**config.mk**
```make
export PLATFORM = asap7
export DESIGN_NAME = reset_seq_ctrl
export DESIGN_NICKNAME = d
export VERILOG_FILES = /design/src/rtl/reset_seq_ctrl.sv
export SDC_FILE = /design/constraint.sdc
export NUM_CORES = 1
export LEC_CHECK = 0
export BUFFER_PORTS_ARGS = -buffer_cell BUFx4_ASAP7_75t_R
export CAP_MARGIN = 10
export CELL_PAD_IN_SITES_DETAIL_PLACEMENT = 1
export CELL_PAD_IN_SITES_GLOBAL_PLACEMENT = 1
export CORE_UTILIZATION = 46
export CORNER = TC
export CTS_CLUSTER_SIZE = 16
export DETAILED_ROUTE_END_ITERATION = 7
export GPL_ROUTABILITY_DRIVEN = 0
export GPL_TIMING_DRIVEN = 0
export PLACE_DENSITY = 0.81
export SYNTH_ARGS = -nofsm -noshare
export SYNTH_HDL_FRONTEND = slang
export SYNTH_SLANG_ARGS = --single-unit
```
**constraint.sdc**
```tcl
# times in ps, capacitances in fF
create_clock -name clk -period 320 [get_ports clk]
set_clock_uncertainty 20 [all_clocks]
set_input_delay 0 -clock clk [delete_from_list [all_inputs] [get_ports clk]]
set_output_delay 0 -clock clk [all_outputs]
set_load 1 [all_outputs]
```
**src/rtl/reset_seq_ctrl.sv**
```systemverilog
// reset_seq_ctrl: synchronises the board reset and PLL lock, stretches the
// reset once both are clean, then releases NUM_OUT active-low resets one at
// a time, STAGE_GAP cycles apart. Loss of lock or a soft-reset request
// collapses every output back to reset. All outputs are flop-driven.
module reset_seq_ctrl #(
    parameter int SYNC_STAGES    = 3,
    parameter int NUM_OUT        = 4,
    parameter int STRETCH_CYCLES = 16,
    parameter int STAGE_GAP      = 8
) (
    input  logic               clk,
    input  logic               nRST,
    input  logic               pll_locked,
    input  logic               sw_rst_req,
    output logic [NUM_OUT-1:0] rst_n,
    output logic               rst_done,
    output logic [1:0]         state
);

    localparam int CNT_MAX = (STRETCH_CYCLES > STAGE_GAP) ? STRETCH_CYCLES : STAGE_GAP;
    localparam int CNT_W   = $clog2(CNT_MAX + 1);

    typedef enum logic [1:0] {
        ST_HOLD    = 2'd0,
        ST_RELEASE = 2'd1,
        ST_DONE    = 2'd2
    } state_t;

    logic [SYNC_STAGES-1:0] r_rst_chain;
    logic [SYNC_STAGES-1:0] r_lock_chain;
    state_t                 r_state;
    logic [CNT_W-1:0]       r_cnt;
    logic [NUM_OUT-1:0]     r_rst_n;
    logic                   r_rst_done;

    state_t                 w_state_nxt;
    logic [CNT_W-1:0]       w_cnt_nxt;
    logic [NUM_OUT-1:0]     w_rst_n_nxt;
    logic                   w_rst_done_nxt;
    logic [NUM_OUT-1:0]     w_shift;
    logic                   w_rst_sync;
    logic                   w_lock_sync;
    logic                   w_clean;
    logic                   w_abort;

    // Reset-release synchroniser: asserts asynchronously, releases after SYNC_STAGES edges.
    always_ff @(posedge clk or negedge nRST) begin
        if (!nRST) begin
            r_rst_chain <= {SYNC_STAGES{1'b0}};
        end else begin
            r_rst_chain <= {r_rst_chain[SYNC_STAGES-2:0], 1'b1};
        end
    end

    // PLL lock synchroniser into the clk domain.
    always_ff @(posedge clk or negedge nRST) begin
        if (!nRST) begin
            r_lock_chain <= {SYNC_STAGES{1'b0}};
        end else begin
            r_lock_chain <= {r_lock_chain[SYNC_STAGES-2:0], pll_locked};
        end
    end

    assign w_rst_sync  = r_rst_chain[SYNC_STAGES-1];
    assign w_lock_sync = r_lock_chain[SYNC_STAGES-1];
    assign w_clean     = w_rst_sync & w_lock_sync & ~sw_rst_req;
    assign w_abort     = ~w_clean;

    // Next release pattern: shift one more released bit in from index 0 upward.
    assign w_shift = NUM_OUT'({r_rst_n, 1'b1});

    // Sequencer next-state, counter and output decode.
    always_comb begin
        w_state_nxt    = r_state;
        w_cnt_nxt      = r_cnt;
        w_rst_n_nxt    = r_rst_n;
        w_rst_done_nxt = r_rst_done;
        case (r_state)
            ST_HOLD: begin
                w_rst_n_nxt    = {NUM_OUT{1'b0}};
                w_rst_done_nxt = 1'b0;
                if (w_clean) begin
                    if (r_cnt == CNT_W'(STRETCH_CYCLES - 1)) begin
                        w_cnt_nxt   = {CNT_W{1'b0}};
                        w_rst_n_nxt = w_shift;
                        if (&w_shift) begin
                            w_state_nxt    = ST_DONE;
                            w_rst_done_nxt = 1'b1;
                        end else begin
                            w_state_nxt    = ST_RELEASE;
                        end
                    end else begin
                        w_cnt_nxt = r_cnt + CNT_W'(1);
                    end
                end else begin
                    w_cnt_nxt = {CNT_W{1'b0}};
                end
            end
            ST_RELEASE: begin
                // Abort takes priority over a release due on the same edge.
                if (w_abort) begin
                    w_state_nxt    = ST_HOLD;
                    w_cnt_nxt      = {CNT_W{1'b0}};
                    w_rst_n_nxt    = {NUM_OUT{1'b0}};
                    w_rst_done_nxt = 1'b0;
                end else if (r_cnt == CNT_W'(STAGE_GAP - 1)) begin
                    w_cnt_nxt   = {CNT_W{1'b0}};
                    w_rst_n_nxt = w_shift;
                    if (&w_shift) begin
                        w_state_nxt    = ST_DONE;
                        w_rst_done_nxt = 1'b1;
                    end else begin
                        w_state_nxt    = ST_RELEASE;
                    end
                end else begin
                    w_cnt_nxt = r_cnt + CNT_W'(1);
                end
            end
            ST_DONE: begin
                if (w_abort) begin
                    w_state_nxt    = ST_HOLD;
                    w_cnt_nxt      = {CNT_W{1'b0}};
                    w_rst_n_nxt    = {NUM_OUT{1'b0}};
                    w_rst_done_nxt = 1'b0;
                end else begin
                    w_cnt_nxt = {CNT_W{1'b0}};
                end
            end
            default: begin
                w_state_nxt    = ST_HOLD;
                w_cnt_nxt      = {CNT_W{1'b0}};
                w_rst_n_nxt    = {NUM_OUT{1'b0}};
                w_rst_done_nxt = 1'b0;
            end
        endcase
    end

    // Sequencer state and output registers; nRST forces everything into reset at once.
    always_ff @(posedge clk or negedge nRST) begin
        if (!nRST) begin
            r_state    <= ST_HOLD;
            r_cnt      <= {CNT_W{1'b0}};
            r_rst_n    <= {NUM_OUT{1'b0}};
            r_rst_done <= 1'b0;
        end else begin
            r_state    <= w_state_nxt;
            r_cnt      <= w_cnt_nxt;
            r_rst_n    <= w_rst_n_nxt;
            r_rst_done <= w_rst_done_nxt;
        end
    end

    assign rst_n    = r_rst_n;
    assign rst_done = r_rst_done;
    assign state    = r_state;

endmodule

```
-- Word-level counts from Yosys, hierarchy flattened
Cells that the tools add are included.
- $add $sub $neg: 1
- equality and inequality tests: 9
- mux-type cells: 26
- bitwise logic cells: 3
- reduce and logical (&&, ||, !) cells: 5
- operators by type and width (cell ; number):
    4-bit 2-to-1 mux ; 5
    5-bit 2-to-1 mux ; 4
    2-bit 2-to-1 mux ; 6
    4-bit case mux with 3 select lines ; 1
    5-bit case mux with 2 select lines ; 1
    1-bit 2-to-1 mux ; 7
    2-bit inequality test, second input constant ; 3
    3-bit inequality test, second input constant ; 2
    2-bit case mux with 3 select lines ; 1
    3-bit AND reduction ; 2
    5-bit by 1-bit adder with 5-bit output, second input constant ; 1
    5-bit by 3-bit equality test with 1-bit output, second input constant ; 1
    5-bit by 4-bit equality test with 1-bit output, second input constant ; 1
    4-bit AND reduction ; 1
    1-bit case mux with 3 select lines ; 1
    1-bit bitwise AND ; 2
    2-bit by 1-bit equality test with 1-bit output, second input constant ; 1
    2-bit equality test, second input constant ; 1
    2-bit zero test ; 1
    2-bit AND reduction ; 1
    1-bit inverter ; 1
- register bits after elaboration: 18
- input bits: 4
- output and inout bits: 7

-- Depth between registers and ports, before layout
Gate-level depths: netlist of the first run.
- depth in word-level cells: 5
- mapped depth: 5
- depth with buffers taken out: 4

-- Worst setup path before layout of the first run
OpenSTA, ideal clock, no wires.
- kind: register to register
- start: register r_cnt[0]
- end: register r_rst_done, in the netlist rst_done
- arrival: 208.6 ps
- required time: 278.1 ps
- path slack: 69.5 ps
- stages on the path, launching flop included: 5
- buffers on the path: 0
- period minus slack after synthesis: 250.5 ps
- cell sequence: DFFASRHQNx1 -> OR3x1 -> OR4x1 -> NAND3x1 -> AND4x2
- cells in the longest elaborated chain, start to end: 4
- RTL lines (element ; line ; source):
    from (decl) ; 32 ; logic [CNT_W-1:0] r_cnt;
    from (signal assigned) ; 142 ; r_cnt <= {CNT_W{1'b0}};
    from (signal assigned) ; 147 ; r_cnt <= w_cnt_nxt;
    5-bit by 4-bit equality test with 1-bit output ; 83 ; if (r_cnt == CNT_W'(STRETCH_CYCLES - 1)) begin
    1-bit 2-to-1 mux ; 83 ;
    1-bit 2-to-1 mux ; 82 ; if (w_clean) begin
    1-bit case mux with 3 select lines ; 78 ; case (r_state)
    to (signal assigned) ; 149 ; r_rst_done <= w_rst_done_nxt;
    to (decl) ; 34 ; logic r_rst_done;
Several ways; a longest one is shown, not always the timed one.
A chain may end at the register's enable or synchronous reset.

-- Final worst setup path of the first run
Ends and elaborated chain as after synthesis.

==> flow_summary.json, run 1 <==
{
  "fmax_mhz": 3730,
  "powerDensity_nw_per_um2": 5790,
  "drt_wl_total_um": 225,
  "place_inst": 136,
  "arrival_ps": 276,
  "finalNonFillerCells": 150,
  "leakagePower_nw": 10.7,
  "mostFrequentLayoutCells": "TIEHIx1, DFFASRHQNx1, BUFx2",
  "port_buffers": 10,
  "die_area_um2": 50.2,
  "worstSetupPathType": "register to register",
  "hold_viol": 0,
  "synth_flop_cell": "DFFASRHQNx1",
  "synthDistinctLibCells": 21,
  "path_clk_slew_ps": 32,
  "worst_pin_slew_ps": 76.2,
  "htree_levels": 1,
  "grt_setup_unrepaired": "false",
  "layout_commonest_cell": "TIEHIx1",
  "tns_ps": 0,
  "period_minus_slack_ps": 268,
  "diodes": 0,
  "synthCells": 72,
  "fp.dieW_um": 7.09,
  "cts_tree": "done",
  "syn-cell-area_um2": 11.9,
  "fin_area_um2": 15.9,
  "start_util_pct": 48.8,
  "worst_hold_path_type": "primary input to register",
  "grt_max_degree": 19,
  "ctsResizeCount": 0,
  "cp-startpoint": "r_cnt[0]$_DFF_PN0_",
  "tritoncts.num_buffers": 3,
  "drc": 0,
  "core_um2": 24.4,
  "pin_count": 11,
  "first_iter_violations": 24,
  "maxCapViolations": 0,
  "status": "finished, final reports clean",
  "first_global_vias": 809,
  "fin_hold_ws_ps": 5.69,
  "synthTopCellsByArea": "DFFASRHQNx1, AND3x1, INVx1",
  "grt_pass1_wl_um": 383,
  "detail_route.wl_per_cell_um": 1.50,
  "final_layout_size_suffix_gt1_share_pct": 30.7,
  "drt_pre_antenna_iters": 2,
  "viasPerCell": 5.39,
  "cts_sinks": 18,
  "r2r-end": "rst_done$_DFFE_PN0P_",
  "fp-row-count": 18,
  "synth_area_leader_cell": "DFFASRHQNx1",
  "grt_overflow_total": 0,
  "fin_nets": 119,
  "insertion_delay_ps": 45,
  "fin_util_pct": 65.1,
  "relSlewSlack_pct": 76.2,
  "ant_nets": 0,
  "synth_top_area_share_pct": 57.3,
  "syn_to_final_growth_pct": 33.4,
  "fin_crit_sh_pct": 83.8,
  "place_hpwl_um": 146,
  "ys_seq_elements": 18,
  "synth_seq_area_share_pct": 57.3,
  "ir_drop_mv": 3.17,
  "critPathLaunchType": "register",
  "syn_avg_cell_area_um2": 0.165,
  "r2r_start": "r_cnt[0]$_DFF_PN0_",
  "grt_usage_pct": 6.15,
  "reg2reg_slack_ps": 52,
  "whs_path_depth": 5,
  "yosysWarnings": 1,
  "slew_violations": 0,
  "cp_data_required_time_ps": 328,
  "synthArstFlopShare_pct": 100,
  "cts_root_buffer": "BUFx2",
  "die_h_um": 7.09,
  "finalSetupViolations": 0,
  "clockBufferDepth": 2,
  "crit_end": "rst_done$_DFFE_PN0P_",
  "vias": 808,
  "critPathCaptureType": "register",
  "cp_max_fo": 5,
  "placedInstanceArea_um2": 14.8,
  "reg2reg_depth": 4
}
[sequential cells by signal, summed over array words and instances (netlist names)]
register and flops:
rst_done 1, state 2, r_rst_chain 3, r_lock_chain 3, r_cnt 5, rst_n 4
[per-layer routing]
layer,routed length (µm),vias to the layer above,track usage [%]
M6,0,0,0
M1,-,305,-
M4,15,8,1.67
M7,0,-,0
M2,79,451,12.8
M3,123,44,13.2
M5,7,0,2.30
[cell usage after synthesis, types with 2 or more instances]
master,number
OR3x1,2
AO21x1,3
AND2x2,3
NOR3x1,3
NOR2x1,4
OAI22x1,3
INVx1,12
OAI21x1,3
DFFASRHQNx1,18
AND3x1,7
XOR2x2,2
OA21x2,3
[stage by stage]
| stage | setup slack [ps] | power (mW) |
|---|---|---|
| 2_1_floorplan | 69.5 | 0.0476 |
| 3_3_place_gp | 60.7 | 0.0500 |
| 4_1_cts | 54.9 | 0.0918 |
| 3_5_place_dp | 58.4 | 0.0502 |
| 6_report | 51.9 | 0.0920 |
| 5_1_grt | 46.8 | 0.0951 |
[worst max-delay path: stages, from the launching register on]
cell and delay (ps):
DFFASRHQNx1 85, OR3x1 47, OR4x1 44, NAND3x1 19
AND4x2 35
[cells by family after synthesis]
logic type             after synthesis  synth area share [%]
XOR/XNOR                             2                  2.69
buffers and inverters               13                  5.14
other                                1                 0.367
flip-flops                          18                  57.3
AO/OA/AOI/OAI                       15                  14.8
AND/OR/NAND/NOR                     23                  19.7
[what timing repair did]
item                      in CTS  in global routing
setup buffers                  0                  0
hold endpoints to repair      27                  0
hold buffers                  10                  0
[where the power goes]
group | switching (mW) | internal [mW] | leakage (nW)
combinational | 0.00452 | 0.00307 | 7.49
clock | 0.0209 | 0.0201 | 0.443
sequential | 0.000805 | 0.0425 | 2.77
total | 0.0262 | 0.0657 | 10.7
[area by class of cell]
type,count,area [µm²]
flip-flops and latches,18,6.82
clock buffers,4,0.394
inverters,12,0.525
plain buffers,1,0.0875
tie cells,19,0.831
well taps,36,1.05
fillers,182,8.51
repair buffers,20,1.75
multi-input cells,40,4.43
[worst min path at each step]
stage	slack, ps	end	startpoint
floorplan	-41	r_cnt[0]$_DFF_PN0_	nRST
global placement	-11	r_cnt[4]$_DFF_PN0_	nRST
detailed placement	-11	r_cnt[4]$_DFF_PN0_	nRST
CTS	6	r_lock_chain[0]$_DFF_PN0_	pll_locked
global route	3	r_lock_chain[0]$_DFF_PN0_	pll_locked
finish	6	r_cnt[1]$_DFF_PN0_	sw_rst_req
(Power assumes the default switching activity.)
==> run 2, diff against run 1 <==
--- a/config.mk
+++ b/config.mk
@@ -9,13 +9,13 @@
 export CAP_MARGIN = 10
 export CELL_PAD_IN_SITES_DETAIL_PLACEMENT = 1
 export CELL_PAD_IN_SITES_GLOBAL_PLACEMENT = 1
-export CORE_UTILIZATION = 46
+export CORE_UTILIZATION = 42
 export CORNER = TC
 export CTS_CLUSTER_SIZE = 16
 export DETAILED_ROUTE_END_ITERATION = 7
 export GPL_ROUTABILITY_DRIVEN = 0
 export GPL_TIMING_DRIVEN = 0
-export PLACE_DENSITY = 0.81
+export PLACE_DENSITY = 0.78
 export SYNTH_ARGS = -nofsm -noshare
 export SYNTH_HDL_FRONTEND = slang
 export SYNTH_SLANG_ARGS = --single-unit
==> constraint.sdc (replaced) <==
# times in ps, capacitances in fF
create_clock -name clk -period 230 [get_ports clk]
set_clock_uncertainty 20 [all_clocks]
set_input_delay 0 -clock clk [delete_from_list [all_inputs] [get_ports clk]]
set_output_delay 0 -clock clk [all_outputs]
set_load 1 [all_outputs]
==> run 2 against run 1 <==
  * The flow now finishes with violations (negative setup slack)
  * Register-to-register slack got worse by 58 ps
  * Non-clock buffer count increased by 18
  * Clock power increased by 38%
  * Largest cell class unchanged
==> flow_summary.json, run 2 (synthesis gave the netlist of run 1 again) <==
{
  "grt_setup_unrepaired": "true",
  "path_buf_inv": 0,
  "fp.dieW_um": 7.33,
  "cp-startpoint": "r_cnt[1]$_DFF_PN0_",
  "maxCapViolations": 0,
  "fin_area_um2": 17.9,
  "cp_max_fo": 3,
  "dr_wl_m3_um": 126,
  "port_buffers": 10,
  "final_layout_size_suffix_gt1_share_pct": 43.2,
  "core_um2": 27.1,
  "mostFrequentLayoutCells": "TIEHIx1, DFFASRHQNx1, BUFx3",
  "detail_route.wl_per_cell_um": 1.38,
  "r2r_start": "r_cnt[1]$_DFF_PN0_",
  "drt_pre_antenna_iters": 3,
  "start_util_pct": 43.9,
  "first_global_vias": 916,
  "crit_family": "simple AND/OR/NAND/NOR gates",
  "worst_pin_slew_ps": 79.0,
  "grt_max_degree": 19,
  "die_area_um2": 53.7,
  "first_iter_violations": 7,
  "arrival_ps": 244,
  "diodes": 0,
  "cp_data_required_time_ps": 239,
  "drc": 0,
  "critPathCaptureType": "register",
  "tritoncts.num_buffers": 3,
  "die_h_um": 7.33,
  "cts_tree": "done",
  "largest_reg_flops": 5,
  "regMostFlops": "r_cnt",
  "viasPerCell": 4.93,
  "ant_nets": 0,
  "wl_m2_um": 86,
  "cts_root_buffer": "BUFx2",
  "grt_usage_pct": 5.92,
  "wl_m4_um": 15,
  "insertion_delay_ps": 45,
  "fp-row-count": 19,
  "drt_wl_total_um": 234,
  "placedInstanceArea_um2": 14.8,
  "path_cells": "OR3x1 -> OR4x1 -> NAND3x1 -> AND4x2",
  "relSlewSlack_pct": 75.3,
  "ir_drop_mv": 4.08,
  "reg2reg_depth": 4,
  "path_clk_slew_ps": 32,
  "leakagePower_nw": 14.9,
  "fin_nets": 137,
  "reg2reg_slack_ps": -6,
  "place_hpwl_um": 156,
  "vias": 838,
  "timing.final.ws_setup_ps": -5.63,
  "pin_count": 11,
  "highest_layer": "M5",
  "tns_ps": -5.63,
  "period_minus_slack_ps": 236,
  "layout_commonest_cell": "TIEHIx1",
  "grt_pass1_wl_um": 394,
  "htree_levels": 1,
  "grt_overflow_total": 0,
  "hold_viol": 0,
  "cpMaxStageDelayCell": "DFFASRHQNx1",
  "cts_sinks": 18,
  "worstSetupPathType": "register to register",
  "violations": "negative setup slack",
  "r2r-end": "rst_done$_DFFE_PN0P_",
  "critPathLaunchType": "register",
  "clockBufferDepth": 2,
  "finalSetupViolations": 1,
  "powerDensity_nw_per_um2": 7140,
  "worst_hold_path_type": "primary input to async pin",
  "fmax_mhz": 4240,
  "slew_violations": 0,
  "max_stage_delay_ps": 70,
  "fin_crit_sh_pct": 102,
  "status": "finished, violations left",
  "syn_to_final_growth_pct": 50.7
}
run 2: cell types whose count changed in the layout (fill, tap and decap cells not counted):
cell,delta
BUFx3,+17
NOR3x2,+1
AND3x1,-1
NAND2x2,+1
NOR2x2,+1
AND3x4,+1
NAND2x1,-1
BUFx6f,+1
NOR2x1,-1
NOR3x1,-1
run 2: how the worst max path moves through the flow:
stage	to	cells past startpoint
final	rst_done$_DFFE_PN0P_	4
after global routing	rst_done$_DFFE_PN0P_	4
after CTS	rst_done$_DFFE_PN0P_	4
after detailed placement	rst_done$_DFFE_PN0P_	4
after global placement	rst_done$_DFFE_PN0P_	4
after floorplan	rst_done$_DFFE_PN0P_	4
run 2: cell type report:
class | instances | area [µm²]
multi-input cells | 40 | 4.80
well taps | 38 | 1.11
clock buffers | 4 | 0.394
repair buffers | 38 | 3.32
flip-flops and latches | 18 | 6.82
fillers | 210 | 9.20
inverters | 12 | 0.525
tie cells | 19 | 0.831
plain buffers | 1 | 0.146
run 2: layer usage:
metal  global-route usage (%)  up-vias
M7                          0        -
M6                          0        0
M5                       1.48        0
M4                       1.77        7
M3                       13.7       33
M2                       11.7      458
M1                          -      340
run 2: worst min-delay path: cells and delay by family:
| kind | cells | cell delay (ps) |
|---|---|---|
| buffers and inverters | 5 | 109 |
run 2: what timing repair did:
item | CTS | global route
hold buffers | 10 | 0
setup buffers | 12 | 6
endpoints found under the setup margin | 7 | 6
pin swaps | 4 | 2
hold endpoints to repair | 27 | 0
gates resized for setup | 5 | 1
run 2: metrics by stage:
| stage | total power [mW] | instances | hold WS (ps) | setup WS [ps] | utilization, % |
|---|---|---|---|---|---|
| floorplan | 0.0662 | 90 | -41.2 | -20.4 | - |
| global placement | 0.0695 | 138 | -10.9 | -29.3 | 54.6 |
| detailed placement | 0.0697 | 138 | -10.9 | -31.4 | 54.6 |
| CTS | 0.128 | 164 | 5.57 | -10.2 | 64.0 |
| global route | 0.132 | 170 | 5.48 | -12.6 | 66.1 |
| finish | 0.128 | 170 | 6.01 | -5.63 | 66.1 |
run 2: power breakdown:
part / internal, mW / switching [mW]
Clock: 0.0280 / 0.0284
Combinational: 0.00496 / 0.00680
Sequential: 0.0592 / 0.000824
Total: 0.0921 / 0.0360
==> run 3, diff against run 2 <==
==> config.mk (replaced) <==
export PLATFORM = asap7
export DESIGN_NAME = reset_seq_ctrl
export DESIGN_NICKNAME = d
export VERILOG_FILES = /design/src/rtl/reset_seq_ctrl.sv
export SDC_FILE = /design/constraint.sdc
export NUM_CORES = 1
export LEC_CHECK = 0
export BUFFER_PORTS_ARGS = -buffer_cell BUFx4_ASAP7_75t_R
export CAP_MARGIN = 10
export CORE_UTILIZATION = 50
export CORNER = TC
export CTS_CLUSTER_SIZE = 16
export DETAILED_ROUTE_END_ITERATION = 7
export GPL_ROUTABILITY_DRIVEN = 0
export GPL_TIMING_DRIVEN = 0
export PLACE_DENSITY = 0.77
export SYNTH_ARGS = -nofsm -noshare
export SYNTH_HDL_FRONTEND = slang
export SYNTH_SLANG_ARGS = --single-unit
==> run 3 against run 2 <==
  * Critical path type unchanged
  * Register-to-register slack got worse by 2 ps
  * Highest routed layer unchanged
  * Die area fell by 12%
  * Core utilization is 13 points higher
  * The run still ends with negative setup slack unresolved
  * Setup slack got worse by 2.4 ps
  * Via count up 3.1%
  * Flip-flop and latch count stayed put
  * Largest power group unchanged
==> flow_summary.json, run 3 (synthesis gave the netlist of run 1 again) <==
{
  "die_area_um2": 47.3,
  "power_frac_clock_pct": 35.4,
  "swShare_pct": 30.0,
  "cp_data_required_time_ps": 237,
  "p_int_mw": 0.0780,
  "arrival_ps": 245,
  "pin_count": 11,
  "viasPerCell": 5.30,
  "period_minus_slack_ps": 238,
  "grt_overflow_total": 0,
  "first_iter_violations": 22,
  "diodes": 0,
  "drt_wl_total_um": 197,
  "start_util_pct": 54.0,
  "mostFrequentLayoutCells": "TIEHIx1, DFFASRHQNx1, BUFx3",
  "p_switching_mw": 0.0334,
  "tritoncts.num_buffers": 3,
  "worstSetupPathType": "register to register",
  "critPathCaptureType": "register",
  "port_buffers": 10,
  "worst_hold_path_type": "primary input to async pin",
  "syn_to_final_growth_pct": 46.8,
  "cp_max_fo": 3,
  "cpMaxStageDelayCell": "DFFASRHQNx1",
  "fp-row-count": 17,
  "slew_violations": 0,
  "cts_root_buffer": "BUFx2",
  "cts_tree": "done",
  "ant_nets": 0,
  "fin_nets": 135,
  "hold_viol": 0,
  "final_layout_size_suffix_gt1_share_pct": 41.9,
  "drt_pre_antenna_iters": 3,
  "cts_sinks": 18,
  "status": "finished, violations left",
  "layout_commonest_cell": "TIEHIx1",
  "largest_reg_flops": 5,
  "fmax_mhz": 4200,
  "fin_crit_sh_pct": 104,
  "first_global_vias": 861,
  "power_frac_comb_pct": 10.7,
  "leakagePower_nw": 14.2,
  "grt_setup_unrepaired": "true",
  "critPathLaunchType": "register",
  "regMostFlops": "r_cnt",
  "clockBufferDepth": 2,
  "vias": 864,
  "htree_levels": 1,
  "grt_usage_pct": 5.56,
  "worst_pin_slew_ps": 75.3,
  "die_h_um": 6.88,
  "finalNonFillerCells": 163,
  "timing.final.ws_setup_ps": -8.07,
  "violations": "negative setup slack",
  "fp.dieW_um": 6.88,
  "detail_route.wl_per_cell_um": 1.21,
  "core_um2": 22.1,
  "powerDensity_nw_per_um2": 6370,
  "max_stage_delay_ps": 70,
  "place_inst": 134,
  "relSlewSlack_pct": 76.5,
  "grt_max_degree": 19,
  "path_clk_slew_ps": 28,
  "path_cells": "OR3x1 -> OR4x1 -> NAND3x1 -> AND4x2",
  "path_buf_inv": 0,
  "seqPwrFrac_pct": 53.9,
  "grt_pass1_wl_um": 342,
  "finalSetupViolations": 1,
  "maxCapViolations": 0,
  "fin_util_pct": 79.2,
  "crit_family": "simple AND/OR/NAND/NOR gates",
  "nFillCells": 114,
  "place_hpwl_um": 130,
  "drc": 0,
  "insertion_delay_ps": 44,
  "ir_drop_mv": 2.59,
  "finalPower_mw": 0.111
}
[run 3: tightest hold or removal path, cell delays in order]
cell and delay [ps]:
BUFx2 13, BUFx2 15, BUFx2 15, BUFx4 21, BUFx2 43
[run 3: power by group through the flow]
stage                     registers (mW)  logic (mW)  clock network, mW
final                             0.0600      0.0119             0.0395
after global routing              0.0601      0.0127             0.0433
after CTS                         0.0601      0.0113             0.0401
after detailed placement          0.0622     0.00738                  0
after global placement            0.0622     0.00726                  0
after floorplan                   0.0621     0.00404                  0
[run 3: final timing paths]
| path | from | to | slack [ps] | cells past startpoint |
|---|---|---|---|---|
| max | r_cnt[0]$_DFF_PN0_ | rst_done$_DFFE_PN0P_ | -8 | 4 |
| min | nRST | r_cnt[0]$_DFF_PN0_ | 8 | 5 |
| max reg2reg | r_cnt[0]$_DFF_PN0_ | rst_done$_DFFE_PN0P_ | -8 | 4 |
| min reg2reg | r_lock_chain[0]$_DFF_PN0_ | r_lock_chain[1]$_DFF_PN0_ | 25 | 1 |
| max in group asynchronous | nRST | state[1]$_DFFE_PN0P_ | 159 | 5 |
| min in group clk | pll_locked | r_lock_chain[0]$_DFF_PN0_ | 9 | 5 |
[run 3: per-layer routing]
metal / vias up / wire length (µm) / global-route usage [%] / share of wire [%]
M3: 46 / 106 / 12.3 / 54
M6: 0 / 0 / 0 / 0
M4: 9 / 18 / 2.06 / 9.1
M2: 474 / 64 / 10.2 / 32
M7: - / 0 / 0 / 0
M5: 0 / 8 / 2.45 / 4.1
M1: 335 / - / - / -
[run 3: final cells by class]
cell class,instances,area [µm²],share of cell area (%)
inverter,12,0.525,3.00
buffer,1,0.146,0.834
tie,19,0.831,4.75
timing repair buffer,36,3.15,18.0
sequential,18,6.82,39.0
tap,34,0.991,5.67
multi-input combinational,40,4.80,27.4
clock buffer,3,0.219,1.25
[run 3: per-stage QoR]
stage | hold WS [ps] | setup slack [ps] | area [µm²] | setup TNS (ps)
final | 8.22 | -8.07 | 17.5 | -8.07
after global routing | 5.48 | -15.5 | 17.5 | -20.8
after detailed placement | -11.2 | -29.3 | 14.7 | -57.7
after floorplan | -41.2 | -20.4 | 12.7 | -20.4
after global placement | -11.5 | -28.9 | 14.7 | -52.8
after CTS | 7.18 | -9.25 | 17.0 | -10.8
[run 3: timing repair]
| item | in CTS | in global routing |
|---|---|---|
| hold buffers | 10 | 0 |
| setup buffers | 11 | 5 |
| endpoints found under the setup margin | 7 | 6 |
| pin swaps | 3 | 3 |
| endpoints found under the hold margin | 27 | 0 |
| resized for setup | 6 | 0 |
